[config.mk]
export PLATFORM = ihp-sg13g2
export DESIGN_NAME = operand_fetch
export DESIGN_NICKNAME = d
export VERILOG_FILES = /design/src/rtl/operand_fetch_pkg.sv /design/src/rtl/operand_fetch_reg_scoreboard.sv /design/src/rtl/operand_fetch.sv
export SDC_FILE = /design/constraint.sdc
export NUM_CORES = 1
export LEC_CHECK = 0
export BUFFER_PORTS_ARGS = -buffer_cell sg13g2_buf_1
export CAP_MARGIN = 40
export CORE_MARGIN = 25
export CORE_UTILIZATION = 50
export DETAILED_ROUTE_END_ITERATION = 12
export MAX_ROUTING_LAYER = Metal4
export PLACE_DENSITY = 0.77
export REMOVE_ABC_BUFFERS = 1
export SYNTH_ARGS = -nofsm -noshare
export SYNTH_HDL_FRONTEND = slang
export SYNTH_SLANG_ARGS = --single-unit
[constraint.sdc]
create_clock -name clk -period 6.5 [get_ports clk]
set_clock_uncertainty 0.1 [all_clocks]
set_input_delay 1.3 -clock clk [delete_from_list [all_inputs] [get_ports clk]]
set_output_delay 1.3 -clock clk [all_outputs]
set_load 0.005 [all_outputs]
[src/rtl/operand_fetch_pkg.sv]
// Shared definitions for the operand-fetch stage: register-file geometry,
// data width, enable levels and the output-register state encoding.
package operand_fetch_pkg;

  localparam int unsigned REG_NUM = 32;
  localparam int unsigned REG_AW  = 5;
  localparam int unsigned XLEN    = 32;

  localparam logic [XLEN-1:0] ZeroWord = '0;

  localparam logic WriteEnable  = 1'b1;
  localparam logic WriteDisable = 1'b0;
  localparam logic ReadEnable   = 1'b1;
  localparam logic ReadDisable  = 1'b0;

  typedef logic [REG_AW-1:0] reg_addr_t;
  typedef logic [XLEN-1:0]   word_t;

  typedef enum logic {
    OUT_EMPTY = 1'b0,
    OUT_FULL  = 1'b1
  } out_state_e;

endpackage

[src/rtl/operand_fetch_reg_scoreboard.sv]
// Busy scoreboard for the integer register file.
//   clk, rst     : clock, asynchronous active-low reset
//   rdy          : global ready; low freezes the busy bits
//   flush        : clears every busy bit (when rdy)
//   wb_we/wb_addr: writeback, clears the busy bit of wb_addr
//   set_en/addr  : issue of an instruction writing set_addr, sets its busy bit
//   chk_*        : instruction under test for RAW/WAW hazards
//   hazard       : a used source or the destination is effectively busy
module reg_scoreboard
  import operand_fetch_pkg::*;
(
  input  logic      clk,
  input  logic      rst,
  input  logic      rdy,
  input  logic      flush,
  input  logic      wb_we,
  input  reg_addr_t wb_addr,
  input  logic      set_en,
  input  reg_addr_t set_addr,
  input  logic      chk_valid,
  input  logic      chk_use_rs1,
  input  reg_addr_t chk_rs1,
  input  logic      chk_use_rs2,
  input  reg_addr_t chk_rs2,
  input  logic      chk_rd_we,
  input  reg_addr_t chk_rd,
  output logic      hazard
);

  logic [REG_NUM-1:0] busy_q;
  logic [REG_NUM-1:0] busy_d;
  logic [REG_NUM-1:0] eb;

  // A writeback landing this cycle already satisfies the dependency, since
  // the register file bypasses it onto the read ports.
  always_comb begin
    eb = '0;
    for (int unsigned r = 1; r < REG_NUM; r++) begin
      eb[r] = busy_q[r] & ~(wb_we & rdy & (wb_addr == reg_addr_t'(r)));
    end
  end

  assign hazard = chk_valid & ((chk_use_rs1 & eb[chk_rs1]) |
                               (chk_use_rs2 & eb[chk_rs2]) |
                               ((chk_rd_we == WriteEnable) & eb[chk_rd]));

  // Set is applied after clear so a same-cycle set on the same register wins.
  always_comb begin
    busy_d = busy_q;
    if (rdy) begin
      if (flush) begin
        busy_d = '0;
      end else begin
        if (wb_we)  busy_d[wb_addr]  = 1'b0;
        if (set_en) busy_d[set_addr] = 1'b1;
      end
    end
    busy_d[0] = 1'b0;
  end

  always_ff @(posedge clk or negedge rst) begin
    if (!rst) busy_q <= '0;
    else      busy_q <= busy_d;
  end

endmodule

[src/rtl/operand_fetch.sv]
// Operand-fetch stage between decode and execute.
//   clk, rst         : clock, asynchronous active-low reset
//   rdy              : global ready; low freezes all state
//   flush            : squash held output and clear the scoreboard
//   in_*             : decoded instruction (valid/ready handshake)
//   re*/raddr*       : register-file read ports (combinational from inputs)
//   rdata*           : register-file read data (with same-cycle write bypass)
//   wb_we/wb_addr    : writeback bus, clears busy bits
//   out_*            : one-entry registered output (valid/ready handshake)
//   stall_cnt        : saturating count of hazard-stall cycles
module operand_fetch
  import operand_fetch_pkg::*;
#(
  parameter int unsigned PW = 32
) (
  input  logic          clk,
  input  logic          rst,
  input  logic          rdy,
  input  logic          flush,
  input  logic          in_valid,
  output logic          in_ready,
  input  logic          in_use_rs1,
  input  logic          in_use_rs2,
  input  reg_addr_t     in_rs1,
  input  reg_addr_t     in_rs2,
  input  logic          in_rd_we,
  input  reg_addr_t     in_rd,
  input  logic [PW-1:0] in_payload,
  output logic          re1,
  output logic          re2,
  output reg_addr_t     raddr1,
  output reg_addr_t     raddr2,
  input  word_t         rdata1,
  input  word_t         rdata2,
  input  logic          wb_we,
  input  reg_addr_t     wb_addr,
  output logic          out_valid,
  input  logic          out_ready,
  output word_t         out_op1,
  output word_t         out_op2,
  output logic          out_rd_we,
  output reg_addr_t     out_rd,
  output logic [PW-1:0] out_payload,
  output logic [31:0]   stall_cnt
);

  out_state_e    state_q, state_d;
  word_t         op1_q, op1_d;
  word_t         op2_q, op2_d;
  logic          rd_we_q, rd_we_d;
  reg_addr_t     rd_q, rd_d;
  logic [PW-1:0] payload_q, payload_d;
  logic [31:0]   stall_cnt_q, stall_cnt_d;

  logic hazard;
  logic slot_free;
  logic issue;
  logic stall;
  logic set_en;

  function automatic word_t src_word(input logic used, input reg_addr_t addr,
                                     input word_t data);
    return (used && addr != '0) ? data : ZeroWord;
  endfunction

  assign re1    = (in_valid && in_use_rs1) ? ReadEnable : ReadDisable;
  assign re2    = (in_valid && in_use_rs2) ? ReadEnable : ReadDisable;
  assign raddr1 = in_rs1;
  assign raddr2 = in_rs2;

  assign slot_free = (state_q == OUT_EMPTY) | out_ready;
  assign in_ready  = rdy & ~flush & slot_free & ~hazard;
  assign issue     = in_valid & in_ready;
  assign stall     = rdy & in_valid & ~flush & hazard;
  assign set_en    = issue & (in_rd_we == WriteEnable) & (in_rd != '0);

  reg_scoreboard u_scoreboard (
    .clk        (clk),
    .rst        (rst),
    .rdy        (rdy),
    .flush      (flush),
    .wb_we      (wb_we),
    .wb_addr    (wb_addr),
    .set_en     (set_en),
    .set_addr   (in_rd),
    .chk_valid  (in_valid),
    .chk_use_rs1(in_use_rs1),
    .chk_rs1    (in_rs1),
    .chk_use_rs2(in_use_rs2),
    .chk_rs2    (in_rs2),
    .chk_rd_we  (in_rd_we),
    .chk_rd     (in_rd),
    .hazard     (hazard)
  );

  always_comb begin
    state_d     = state_q;
    op1_d       = op1_q;
    op2_d       = op2_q;
    rd_we_d     = rd_we_q;
    rd_d        = rd_q;
    payload_d   = payload_q;
    stall_cnt_d = stall_cnt_q;

    if (stall && stall_cnt_q != '1) stall_cnt_d = stall_cnt_q + 32'd1;

    if (rdy) begin
      if (flush) begin
        state_d = OUT_EMPTY;
      end else if (issue) begin
        state_d   = OUT_FULL;
        op1_d     = src_word(in_use_rs1, in_rs1, rdata1);
        op2_d     = src_word(in_use_rs2, in_rs2, rdata2);
        rd_we_d   = in_rd_we;
        rd_d      = in_rd;
        payload_d = in_payload;
      end else if (out_ready) begin
        state_d = OUT_EMPTY;
      end
    end
  end

  always_ff @(posedge clk or negedge rst) begin
    if (!rst) begin
      state_q     <= OUT_EMPTY;
      op1_q       <= '0;
      op2_q       <= '0;
      rd_we_q     <= 1'b0;
      rd_q        <= '0;
      payload_q   <= '0;
      stall_cnt_q <= '0;
    end else begin
      state_q     <= state_d;
      op1_q       <= op1_d;
      op2_q       <= op2_d;
      rd_we_q     <= rd_we_d;
      rd_q        <= rd_d;
      payload_q   <= payload_d;
      stall_cnt_q <= stall_cnt_d;
    end
  end

  assign out_valid   = (state_q == OUT_FULL);
  assign out_op1     = op1_q;
  assign out_op2     = op2_q;
  assign out_rd_we   = rd_we_q;
  assign out_rd      = rd_q;
  assign out_payload = payload_q;
  assign stall_cnt   = stall_cnt_q;

endmodule

Word-level counts from Yosys, hierarchy flattened
Cells that the tools add are included.
{"block": "totals", "latch_bits": 0, "reg_bits": 166, "ramBits": 0, "mem_bits_ro": 0, "input_bits": 126, "mem_count": 0, "word_cells": 198}
{"block": "classes", "n_mux": 22, "shift": 0, "n_reduce_logical": 13, "n_addsub": 1, "n_mul": 0, "n_bitwise": 116, "n_lt_le_gt_ge": 6, "eq_ne": 32, "div": 0}
{"operator": "32-bit two-way mux", "count": 7}
{"operator": "5-bit equality test (second input constant)", "count": 16}
{"operator": "1-bit bitwise AND", "count": 76}
{"operator": "5-bit by 4-bit equality test with 1-bit output (second input constant)", "count": 8}
{"operator": "1-bit inverter", "count": 34}
{"operator": "32-bit by 1-bit adder with 32-bit output (second input constant)", "count": 1}
{"operator": "32-bit bitwise AND", "count": 1}
{"operator": "32-bit inequality test (second input constant)", "count": 1}
{"operator": "32-bit inverter", "count": 1}
{"operator": "32-bit bitwise OR", "count": 1}
{"operator": "5-bit by 6-bit < comparator with 1-bit output (second input constant)", "count": 4}
{"operator": "5-bit by 3-bit equality test with 1-bit output (second input constant)", "count": 4}
{"operator": "1-bit binary-select mux with 5-bit select", "count": 3}
{"operator": "5-bit nonzero test", "count": 3}
{"operator": "1-bit demux with 5-bit select", "count": 2}
{"operator": "5-bit by 2-bit equality test with 1-bit output (second input constant)", "count": 2}
{"operator": "5-bit by 1-bit >= comparator with 1-bit output (second input constant)", "count": 2}
{"operator": "1-bit two-way mux", "count": 10}
{"operator": "1-bit logical AND", "count": 7}
{"operator": "5-bit by 1-bit equality test with 1-bit output (second input constant)", "count": 1}
{"operator": "1-bit bitwise OR", "count": 3}
{"operator": "3-bit AND reduction", "count": 1}
{"operator": "3-bit nonzero test", "count": 1}
{"operator": "2-bit AND reduction", "count": 1}

Logic depth before layout (Yosys ltp)
Gate-level depths: netlist (run 1).
{"block": "depth", "ltp_word": 17, "depth_mapped": 16, "depth_no_buf": 10}

Modules after synthesis
A second synthesis (run 1) with hierarchy kept.
{"block": "hier_totals", "hier_cells": 879, "hier_area_um2": 15282.7}
{"mod": "operand_fetch", "area_each_um2": 10051.1, "cells_per_inst": 467, "n_inst": 1, "seq_area_each_um2": 6613.5}
{"mod": "reg_scoreboard", "area_each_um2": 5231.6, "cells_per_inst": 412, "n_inst": 1, "seq_area_each_um2": 1518.7}

Worst setup path before layout (run 1)
Ideal clock, no wire load.
{"block": "synth_path", "path_kind": "input-to-output", "startpoint": "in wb_addr[3]", "endpoint": "out in_ready", "n_path_buf": 5, "required_ns": 5.100, "path_slack_ns": 2.278, "stages": 15, "t_arrival_ns": 2.822, "cell_sequence": "buf_4 -> nand2_1 -> or3_1 -> buf_1 -> a221oi_1 -> a21oi_1 -> a221oi_1 -> o21ai_1 -> a221oi_1 -> buf_2 -> and2_1 -> buf_8 -> buf_8 -> nand2b_1 -> and3_1"}
{"block": "synth_via", "elab_chain_len": 12, "word_cells_on_any_way": 138, "cone_classes": "eq/ne: 31; mux: 6; bitwise: 101"}
{"item": "from (decl)", "line": "operand_fetch.sv:36", "source": "input reg_addr_t wb_addr,"}
{"item": "5-bit by 1-bit equality test with 1-bit output, or another cell as far along", "line": "operand_fetch_reg_scoreboard.sv:39", "source": "eb[r] = busy_q[r] & ~(wb_we & rdy & (wb_addr == reg_addr_t'(r)));"}
{"item": "1-bit bitwise AND", "line": "operand_fetch_reg_scoreboard.sv:39"}
{"item": "1-bit inverter", "line": "operand_fetch_reg_scoreboard.sv:39"}
{"item": "1-bit bitwise AND", "line": "operand_fetch_reg_scoreboard.sv:39"}
{"item": "1-bit binary-select mux with 5-bit select (on tied branches)", "line": "operand_fetch_reg_scoreboard.sv:43, operand_fetch_reg_scoreboard.sv:44"}
{"item": "1-bit two-way mux (on tied branches)", "line": "operand_fetch_reg_scoreboard.sv:43, operand_fetch_reg_scoreboard.sv:44"}
{"item": "1-bit bitwise AND (on tied branches)", "line": "operand_fetch_reg_scoreboard.sv:43, operand_fetch_reg_scoreboard.sv:44"}
{"item": "1-bit bitwise OR", "line": "operand_fetch_reg_scoreboard.sv:43", "source": "assign hazard = chk_valid & ((chk_use_rs1 & eb[chk_rs1]) |"}
{"item": "1-bit bitwise OR (*)", "line": "operand_fetch_reg_scoreboard.sv:44", "source": "(chk_use_rs2 & eb[chk_rs2]) |"}
{"item": "1-bit bitwise AND (*)", "line": "operand_fetch_reg_scoreboard.sv:43"}
{"item": "1-bit inverter (*)", "line": "operand_fetch.sv:72", "source": "assign in_ready = rdy & ~flush & slot_free & ~hazard;"}
{"item": "1-bit bitwise AND (*)", "line": "operand_fetch.sv:72"}
{"item": "to (decl)", "line": "operand_fetch.sv:21", "source": "output logic in_ready,"}
Every way passes the cells marked *; elsewhere a longest branch is shown, timed or not. The select of a mux whose other input is x is not followed.

Worst setup path after layout (run 1)
{"block": "layout_path", "startpoint": "in wb_addr[2]", "endpoint": "out in_ready"}
Same word-level chain as after synthesis.

==> run metrics, run 1 <==
ys flop type=dfrbpq_1; worst r2r src=u_scoreboard.busy_q[16]$_DFFE_PN0P_; failing checks=max-fanout violations; postcts setup bufs=0; Die H=231 um; final hold vios=0; final net count=1,473; register area share after synthesis=around 50%; WL Metal2=19,000 um; TritonRoute pass-1 iters=5; CTS Root Buffer Type=buf_8; # IOs=274; ant diodes=0; Metal3 wire len=19,700 um; post-detailed-routing wire length=about 41,000 um; vias per cell=6.44; hold crit path type=flop to flop; GP Congestion=0.742; most common cell after layout, fill and taps aside=buf_1; Final HPWL DP=~33,000 um; TritonCTS Buffers=between 40 and 50; CTS clk-pin slew, worst paths=0.03 ns; Netlist cell types=33; num rows=47; crit-path max FO=8; Fin Hold WS=roughly 0.18 ns; drc violations=0; Hold Crit Start=out_op1[31]$_DFFE_PN0P_; Remaining Overflow, GRT=0; crit path from=wb_addr[2]; DR vias=8,700; largest net degree at the start of global routing=17; CTS sink count=166; final cycle utilization of the critical path=74.8%; tap cells=0; Gate Count Post-Synth=1,019; CTS tree=done; slew margin rel.=about 78%; max-fanout violation count=1; critical path class=input pin to output pin; Post-CTS Resized=0; share of cells above drive strength 1=4.00%; routed len/inst=30.6 um; Worst Setup End Kind=output pin; FILL cells=1,660; Starting Density=51.1%; mapped cell area=16,300 um2; Core Util, Final=61.4%; yosys synthesis warning count=1; final setup fails=0; DR WL Metal4=around 2600 um; core region area=32,000 um2; Worst Path Required=5.10 ns; antenna violations before repair=0; clock buffer depth=3; total track usage=14.0%; max cap viols=0; Startpoint Class=input pin; Max IR drop VDD=around 1.7 mV; area grow syn2layout=20.1%; number of port buffers=273; Slew Limit Fails=0; die width=231 um; synthesis-stage register bit count=between 150 and 200; number of global-route vias before repair=roughly 9,000; Worst-Skew Late Latency=between 0.3 and 0.4 ns; RSZ-0062 raised after global routing=false; Final min period=4.86 ns; DR top layer=Metal4; htree depth=5; leakage power total=roughly 900 nW; Mean Syn Cell Area=16.0 um2; Antenna Nets Post-Route=0; hold_buf cts=0; Setup TNS=0 ns; first-pass GRT wire length=roughly 63,000 um; most frequent cells in the layout=369 x buf_1, 190 x nand2_1, 166 x dfrbpq_1, 121 x o21ai_1, 58 x nand3_1; Slew @ Worst Pin=0.561 ns; fmax=206 MHz; Critical Path AT=3.46 ns; Pwr Density=154 nW/um2; outcome=finished, violations left; drt first-iter violations=800; die area=53,300 um2
## power breakdown
part           total [mW]  switching, mW  internal [mW]
sequential           1.64         0.0516           1.59
clock                1.08          0.342          0.732
combinational       0.311          0.177          0.134
## through the flow
step	worst slack, ns	cells	instance area (um2)	power, mW
finish	1.64	1351	19600	3.02
global route	1.46	1351	19600	3.13
floorplan	-0.521	927	15400	1.78
global placement	1.81	1296	18100	1.95
detailed placement	1.72	1296	18100	1.96
CTS	1.71	1351	19600	3.04
## final timing paths
| check | endpoint | slack (ns) | cells past startpoint |
|---|---|---|---|
| max | in_ready | 1.64 | 13 |
| min | out_op1[31]$_DFFE_PN0P_ | 0.18 | 2 |
| max reg2reg | out_payload[17]$_DFFE_PN0P_ | 3.53 | 14 |
| min reg2reg | out_op1[31]$_DFFE_PN0P_ | 0.18 | 2 |
| max in group asynchronous | out_payload[23]$_DFFE_PN0P_ | 4.16 | 5 |
| min in group asynchronous | out_op1[3]$_DFFE_PN0P_ | 1.20 | 1 |
## logic make-up (layout without fill, tap and decap cells)
group	after synthesis	after routing	synth area share (%)
buffers and inverters	125	457	6.83
AND/OR/NAND/NOR	464	464	24.9
flip-flops	166	166	49.8
AO/OA/AOI/OAI	193	193	11.3
XOR/XNOR	32	32	2.84
multiplexers	39	39	4.33
## sequential cells by signal (all words and copies together), names as in the netlist
name	flops
out_op1	32
out_op2	32
out_payload	32
out_rd	5
out_rd_we	1
out_valid	1
stall_cnt	32
u_scoreboard.busy_q	31
## layout make-up
class | instances | area, um2 | share of cell area [%]
Sequential cell | 166 | 8130 | 41.4
Multi-Input combinational cell | 728 | 7090 | 36.2
Timing Repair Buffer | 369 | 2680 | 13.6
Clock buffer | 49 | 1500 | 7.67
Inverter | 33 | 180 | 0.915
Clock inverter | 6 | 32.7 | 0.166
## per-layer routing
layer / up-vias / track usage, %
Metal1: 4288 / -
Metal2: 3985 / 23.6
Metal4: 0 / 0.451
Metal5: - / -
Metal3: 427 / 17.0
## cells in the mapped netlist (2+ instances only)
| library cell | number | share of area, % |
|---|---|---|
| or3_1 | 21 | 1.6 |
| buf_2 | 9 | 0.50 |
| nand3_1 | 58 | 3.2 |
| nor2b_1 | 10 | 0.56 |
| a21oi_1 | 41 | 2.3 |
| nor4_1 | 18 | 1.2 |
| and2_1 | 13 | 0.72 |
| a221oi_1 | 7 | 0.62 |
| or2_1 | 12 | 0.67 |
| buf_4 | 19 | 1.7 |
| nor2_1 | 37 | 1.6 |
| nand2b_1 | 16 | 0.89 |
| nand2_1 | 190 | 8.4 |
| nor3_1 | 36 | 2.0 |
| and4_1 | 7 | 0.62 |
| xnor2_1 | 11 | 0.98 |
| nand4_1 | 26 | 1.7 |
| mux2_1 | 39 | 4.3 |
| o21ai_1 | 121 | 6.7 |
| and3_1 | 8 | 0.62 |
| xor2_1 | 21 | 1.9 |
| inv_1 | 33 | 1.1 |
| buf_1 | 57 | 2.5 |
| a21o_1 | 8 | 0.62 |
| nand3b_1 | 7 | 0.54 |
| a22oi_1 | 15 | 1.0 |
| dfrbpq_1 | 166 | 50 |
| buf_8 | 7 | 1.0 |
| nor2_2 | 2 | 0.13 |
## critical path, stage by stage
cell	delay (ns)
buf_1	0.08
buf_1	0.17
nand3b_1	0.22
or3_1	0.26
a221oi_1	0.18
nand4_1	0.15
nand3_1	0.08
nand4_1	0.14
a221oi_1	0.35
and2_1	0.24
nand2b_1	0.10
and3_1	0.13
buf_1	0.08
No activity file was read; power rests on OpenSTA's default activity.
==> inputs of run 2 (changes only) <==
Clock period 6.5 ns to 5.1 ns, I/O delays scaled along.
==> run 2 against run 1 <==
Net effect: the run still ends with max-fanout violations unresolved; worst setup slack got worse by 0.89 ns; critical path depth stayed put; flip-flop and latch count is the same; clock power is 27% higher; cell count is 0.30% higher; critical endpoint unchanged; sequential share of layout area fell by 0.065 points; power rose by 27%; first-iteration DRC count fell by 24%; sequential power increased by 27%; clock-buffer cell count is the same; final area up 0.16%; die area unchanged.
==> run metrics, run 2 (same netlist as run 1, synthesis figures left out) <==
outcome=finished, violations left; failing checks=max-fanout violations; first-pass GRT wire length=63,100 um (+0.76%); final setup fails=0 (unchanged); Remaining Overflow, GRT=0 (unchanged); number of port buffers=273 (unchanged); crit-path max FO=8 (unchanged); Antenna Nets Post-Route=0 (unchanged); Setup TNS=0 ns (unchanged); Post-CTS Resized=0 (unchanged); area grow syn2layout=20.3%; tap cells=0 (unchanged); design area=19,700 um2 (+0.16%); max cap viols=0 (unchanged); vias per cell=6.43 (-0.10%); post-detailed-routing wire length=41,700 um (+0.80%); critical path class=input pin to output pin; Critical Path AT=3.23 ns (-0.23 ns); drt first-iter violations=608 (-24%); Final min period=approximately 4.4 ns; postcts setup bufs=0 (unchanged); Slew Limit Fails=0 (unchanged); ant diodes=0 (unchanged); fmax=230 MHz; Final HPWL DP=33,800 um (+1.2%); CTS clk-pin slew, worst paths=0.03 ns (about the same); pre-CTS setup slack=0.854 ns (-0.866 ns); max-fanout violation count=1 (unchanged); # IOs=274 (unchanged); routed len/inst=30.8 um (+0.50%); final cycle utilization of the critical path=85.3%; Max IR drop VDD=2.83 mV (+62%); number of global-route vias before repair=8,771 (-0.18%); GP Congestion=0.753 (+1.5%); num rows=47 (unchanged); Setup WS post-layout=0.748 ns (-0.890 ns); Die H=231 um (unchanged); TritonCTS Buffers=49 (unchanged); drc violations=0 (unchanged); die width=231 um (unchanged); total track usage=14.0% (+0.086 points); CTS Root Buffer Type=buf_8; largest net degree at the start of global routing=17 (unchanged); CTS sink count=166 (unchanged); die area=53,300 um2 (unchanged); leakage power total=882 nW (-0.30%); core region area=32,000 um2 (unchanged); Worst Path Required=3.98 ns (-1.12 ns); placed cells=1,300 (+0.31%); Worst Setup End Kind=output pin; hold crit path type=flop to flop; Core Util, Final=61.5% (+0.096 points); slew margin rel.=72.8% (-4.8 points); hold_buf cts=0 (unchanged); CTS tree=done; Startpoint Class=input pin; fin cells=1,355 (+0.30%); final net count=1,477 (+0.27%); most common cell after layout, fill and taps aside=buf_1; htree depth=5 (unchanged); TritonRoute pass-1 iters=5 (unchanged); final hold vios=0 (unchanged); Pwr Density=196 nW/um2 (+27%); most frequent cells in the layout=372 x buf_1, 190 x nand2_1, 166 x dfrbpq_1, 121 x o21ai_1, 58 x nand3_1; Slew @ Worst Pin=0.681 ns (+0.120 ns); Placed Area=18,100 um2 (+0.17%); Starting Density=51.1% (unchanged); Worst-Skew Late Latency=0.38 ns (about the same); antenna violations before repair=0 (unchanged); clock buffer depth=3 (unchanged); DR vias=8,717 (+0.20%); RSZ-0062 raised after global routing=false; share of cells above drive strength 1=4.06% (+0.062 points)
-- run 2: cell count changes in the layout (fill, tap and decap cells not counted) --
| cell | before | now |
|---|---|---|
| buf_2 | 0 | 1 |
| buf_1 | 369 | 372 |
-- run 2: worst paths after layout --
check | start | slack (ns) | endpoint | depth (start not counted)
min in group asynchronous | rst | 0.83 | out_op1[31]$_DFFE_PN0P_ | 1
setup / recovery | rdy | 0.75 | in_ready | 13
setup reg to reg | u_scoreboard.busy_q[14]$_DFFE_PN0P_ | 2.28 | out_payload[16]$_DFFE_PN0P_ | 12
hold / removal | out_op1[31]$_DFFE_PN0P_ | 0.18 | out_op1[31]$_DFFE_PN0P_ | 2
max in group asynchronous | rst | 2.87 | u_scoreboard.busy_q[19]$_DFFE_PN0P_ | 6
hold reg to reg | out_op1[31]$_DFFE_PN0P_ | 0.18 | out_op1[31]$_DFFE_PN0P_ | 2
-- run 2: critical path, cell delays in order --
cell and delay (ns):
buf_1 0.09, buf_1 0.17, nand4_1 0.30, o21ai_1 0.30, nor2_1 0.09, o21ai_1 0.11, and4_1 0.18, nand4_1 0.09
a221oi_1 0.37, and2_1 0.19, nand2b_1 0.08, and3_1 0.15, buf_1 0.09
-- run 2: final cells by class --
type                    count  area (um2)
flip-flops and latches    166        8130
fillers                  1667       12300
multi-input cells         728        7090
clock inverters             6        32.7
clock buffers              49        1500
repair buffers            373        2710
inverters                  33         180
-- run 2: metrics by stage --
step	power, mW	hold WS, ns
finish	3.85	0.179
global route	3.99	0.196
CTS	3.87	0.182
detailed placement	2.50	0.174
global placement	2.49	0.169
floorplan	2.26	0.170
-- run 2: per-layer routing --
metal	track usage [%]	wire length (um)	up-vias
Metal4	0.386	2310	0
Metal3	17.1	19900	367
Metal5	-	0	-
Metal1	-	-	4300
Metal2	23.8	19500	4050
-- run 2: where the power goes --
group | total [mW] | internal [mW] | switching, mW
Sequential | 2.09 | 2.02 | 0.0673
Clock | 1.37 | 0.934 | 0.431
Combinational | 0.400 | 0.171 | 0.229
Total | 3.85 | 3.13 | 0.727
==> inputs of run 3 (changes only) <==
Settings changed: CELL_PAD_IN_SITES_DETAIL_PLACEMENT set to 2, CELL_PAD_IN_SITES_GLOBAL_PLACEMENT set to 2, CORE_UTILIZATION 50 to 34, PLACE_DENSITY 0.77 to unset, PLACE_DENSITY_LB_ADDON set to 0.1, SKIP_CTS_REPAIR_TIMING set to 1.
==> run 3 against run 2 <==
Net effect: the flow still finishes with violations (max-fanout violations); power increased by 1.3%; clock-buffer cell count unchanged; global-route usage is 1.0 points lower; worst setup slack got worse by 0.036 ns; via count down 2.1%; first-iteration DRC count is 37% lower; largest power group unchanged.
==> run metrics, run 3 (same netlist as run 1, synthesis figures left out) <==
Antenna Nets Post-Route=0 (unchanged); Worst Path Required=3.98 ns (about the same); crit path to=in_ready; number of port buffers=273 (unchanged); die width=269 um (+17%); Startpoint Class=input pin; WL Metal2=25,800 um (+32%); worst r2r src=u_scoreboard.busy_q[19]$_DFFE_PN0P_; crit-path max FO=8 (unchanged); Tot Pwr=3.90 mW (+1.3%); most common cell after layout, fill and taps aside=buf_1; Slew @ Worst Pin=0.489 ns (-0.192 ns); Remaining Overflow, GRT=0 (unchanged); final cycle utilization of the critical path=86.0% (+0.71 points); max-fanout violation count=1 (unchanged); Pwr Density=198 nW/um2 (+0.94%); antenna violations before repair=0 (unchanged); final setup fails=0 (unchanged); Metal2 usage=21.6% (-2.1 points); outcome=finished, violations left; Final HPWL DP=43,100 um (+28%); htree depth=5 (unchanged); Die H=269 um (+17%); CTS clk-pin slew, worst paths=0.03 ns (about the same); share of cells above drive strength 1=4.26% (+0.20 points); Setup TNS=0 ns (unchanged); FILL cells=3,188 (+91%); drt first-iter violations=385 (-37%); GR Util Metal4=0.118% (-0.27 points); Fin Hold WS=0.178 ns (-0.000888 ns); drc violations=0 (unchanged); Critical Path AT=3.27 ns (+0.04 ns); fin cells=1,361 (+0.44%); failing checks=max-fanout violations; cells on worst reg2reg path=11 (-1); CTS tree=done; critical path class=input pin to output pin; Worst Setup End Kind=output pin; CTS sink count=166 (unchanged); num rows=57 (+21%); core region area=47,100 um2 (+47%); crit path from=wb_addr[0]; area grow syn2layout=20.7%; number of global-route vias before repair=9,674 (+10%); first-pass GRT wire length=77,000 um (+22%); Metal3 wire len=25,700 um (+29%); DR WL Metal4=944 um (-59%); Worst R2R Setup Slack=2.46 ns (+0.18 ns); TritonRoute pass-1 iters=4 (-1); leakage power total=1770 nW (+100%); Slew Limit Fails=0 (unchanged); TritonCTS Buffers=49 (unchanged); routed len/inst=38.6 um (+25%); max cap viols=0 (unchanged); final hold vios=0 (unchanged); die area=72,500 um2 (+36%); fmax=228 MHz (-0.83%); most frequent cells in the layout=375 x buf_1, 190 x nand2_1, 166 x dfrbpq_1, 121 x o21ai_1, 58 x nand3_1; CTS Root Buffer Type=buf_8; total track usage=13.0% (-1.0 points); ant diodes=0 (unchanged); # IOs=274 (unchanged); Metal3 global-route usage=16.4% (-0.69 points); Starting Density=34.7% (-16 points); Max IR drop VDD=7.14 mV (+150%); GP Congestion=0.724 (-3.9%); placed cells=1,306 (+0.46%); tap cells=0 (unchanged); hold crit path type=flop to flop; design area=19,700 um2 (+0.40%); vias per cell=6.27 (-2.5%); Worst-Skew Late Latency=0.37 ns (about the same); largest net degree at the start of global routing=17 (unchanged); clock buffer depth=3 (unchanged); Final min period=4.39 ns (+0.0362 ns); DR vias=8,533 (-2.1%); worst hold stages=2 (unchanged); R2R Path End=out_op1[26]$_DFFE_PN0P_; slew margin rel.=80.5% (+7.6 points); GRT Max-Usage Layer=Metal2; RSZ-0062 raised after global routing=false; post-detailed-routing wire length=52,500 um (+26%); Placed Area=18,200 um2 (+0.43%); final net count=1,483 (+0.41%)
## run 3: layout make-up
| cell class | count | area, um2 | share of cell area (%) |
|---|---|---|---|
| clock buffers | 49 | 1500 | 7.62 |
| clock inverters | 6 | 32.7 | 0.166 |
| inverters | 33 | 180 | 0.910 |
| multi-input cells | 728 | 7090 | 36.0 |
| flip-flops and latches | 166 | 8130 | 41.2 |
| repair buffers | 379 | 2790 | 14.1 |
## run 3: power by group
part | internal [mW] | switching [mW]
logic | 0.173 | 0.247
registers | 2.02 | 0.0713
clock network | 0.934 | 0.458
total | 3.13 | 0.776
## run 3: worst min-delay path by stage
stage          slack (ns)                    from                endpoint
2_1_floorplan        0.17  out_op1[0]$_DFFE_PN0P_  out_op1[0]$_DFFE_PN0P_
3_3_place_gp         0.17  out_op1[8]$_DFFE_PN0P_  out_op1[8]$_DFFE_PN0P_
5_1_grt              0.20  out_op1[8]$_DFFE_PN0P_  out_op1[8]$_DFFE_PN0P_
6_report             0.18  out_op1[8]$_DFFE_PN0P_  out_op1[8]$_DFFE_PN0P_
3_5_place_dp         0.17  out_op1[8]$_DFFE_PN0P_  out_op1[8]$_DFFE_PN0P_
4_1_cts              0.18  out_op1[8]$_DFFE_PN0P_  out_op1[8]$_DFFE_PN0P_
## run 3: through the flow
step	setup slack (ns)	utilization, %
2_1_floorplan	-1.64	-
3_3_place_gp	0.845	38.7
3_5_place_dp	0.803	38.7
4_1_cts	0.793	41.9
5_1_grt	0.480	41.9
6_report	0.712	41.9
## run 3: critical path, stage by stage
cell	delay [ns]
buf_1	0.12
buf_1	0.21
nand4_1	0.27
o21ai_1	0.33
nor2_1	0.10
o21ai_1	0.11
and4_1	0.18
nand4_1	0.09
a221oi_1	0.36
and2_1	0.18
nand2b_1	0.08
and3_1	0.12
buf_1	0.09
## run 3: metal layers
metal,part of all wire (%),vias to the layer above
Metal2,49,4101
Metal5,0,-
Metal3,49,111
Metal1,-,4321
Metal4,1.8,0
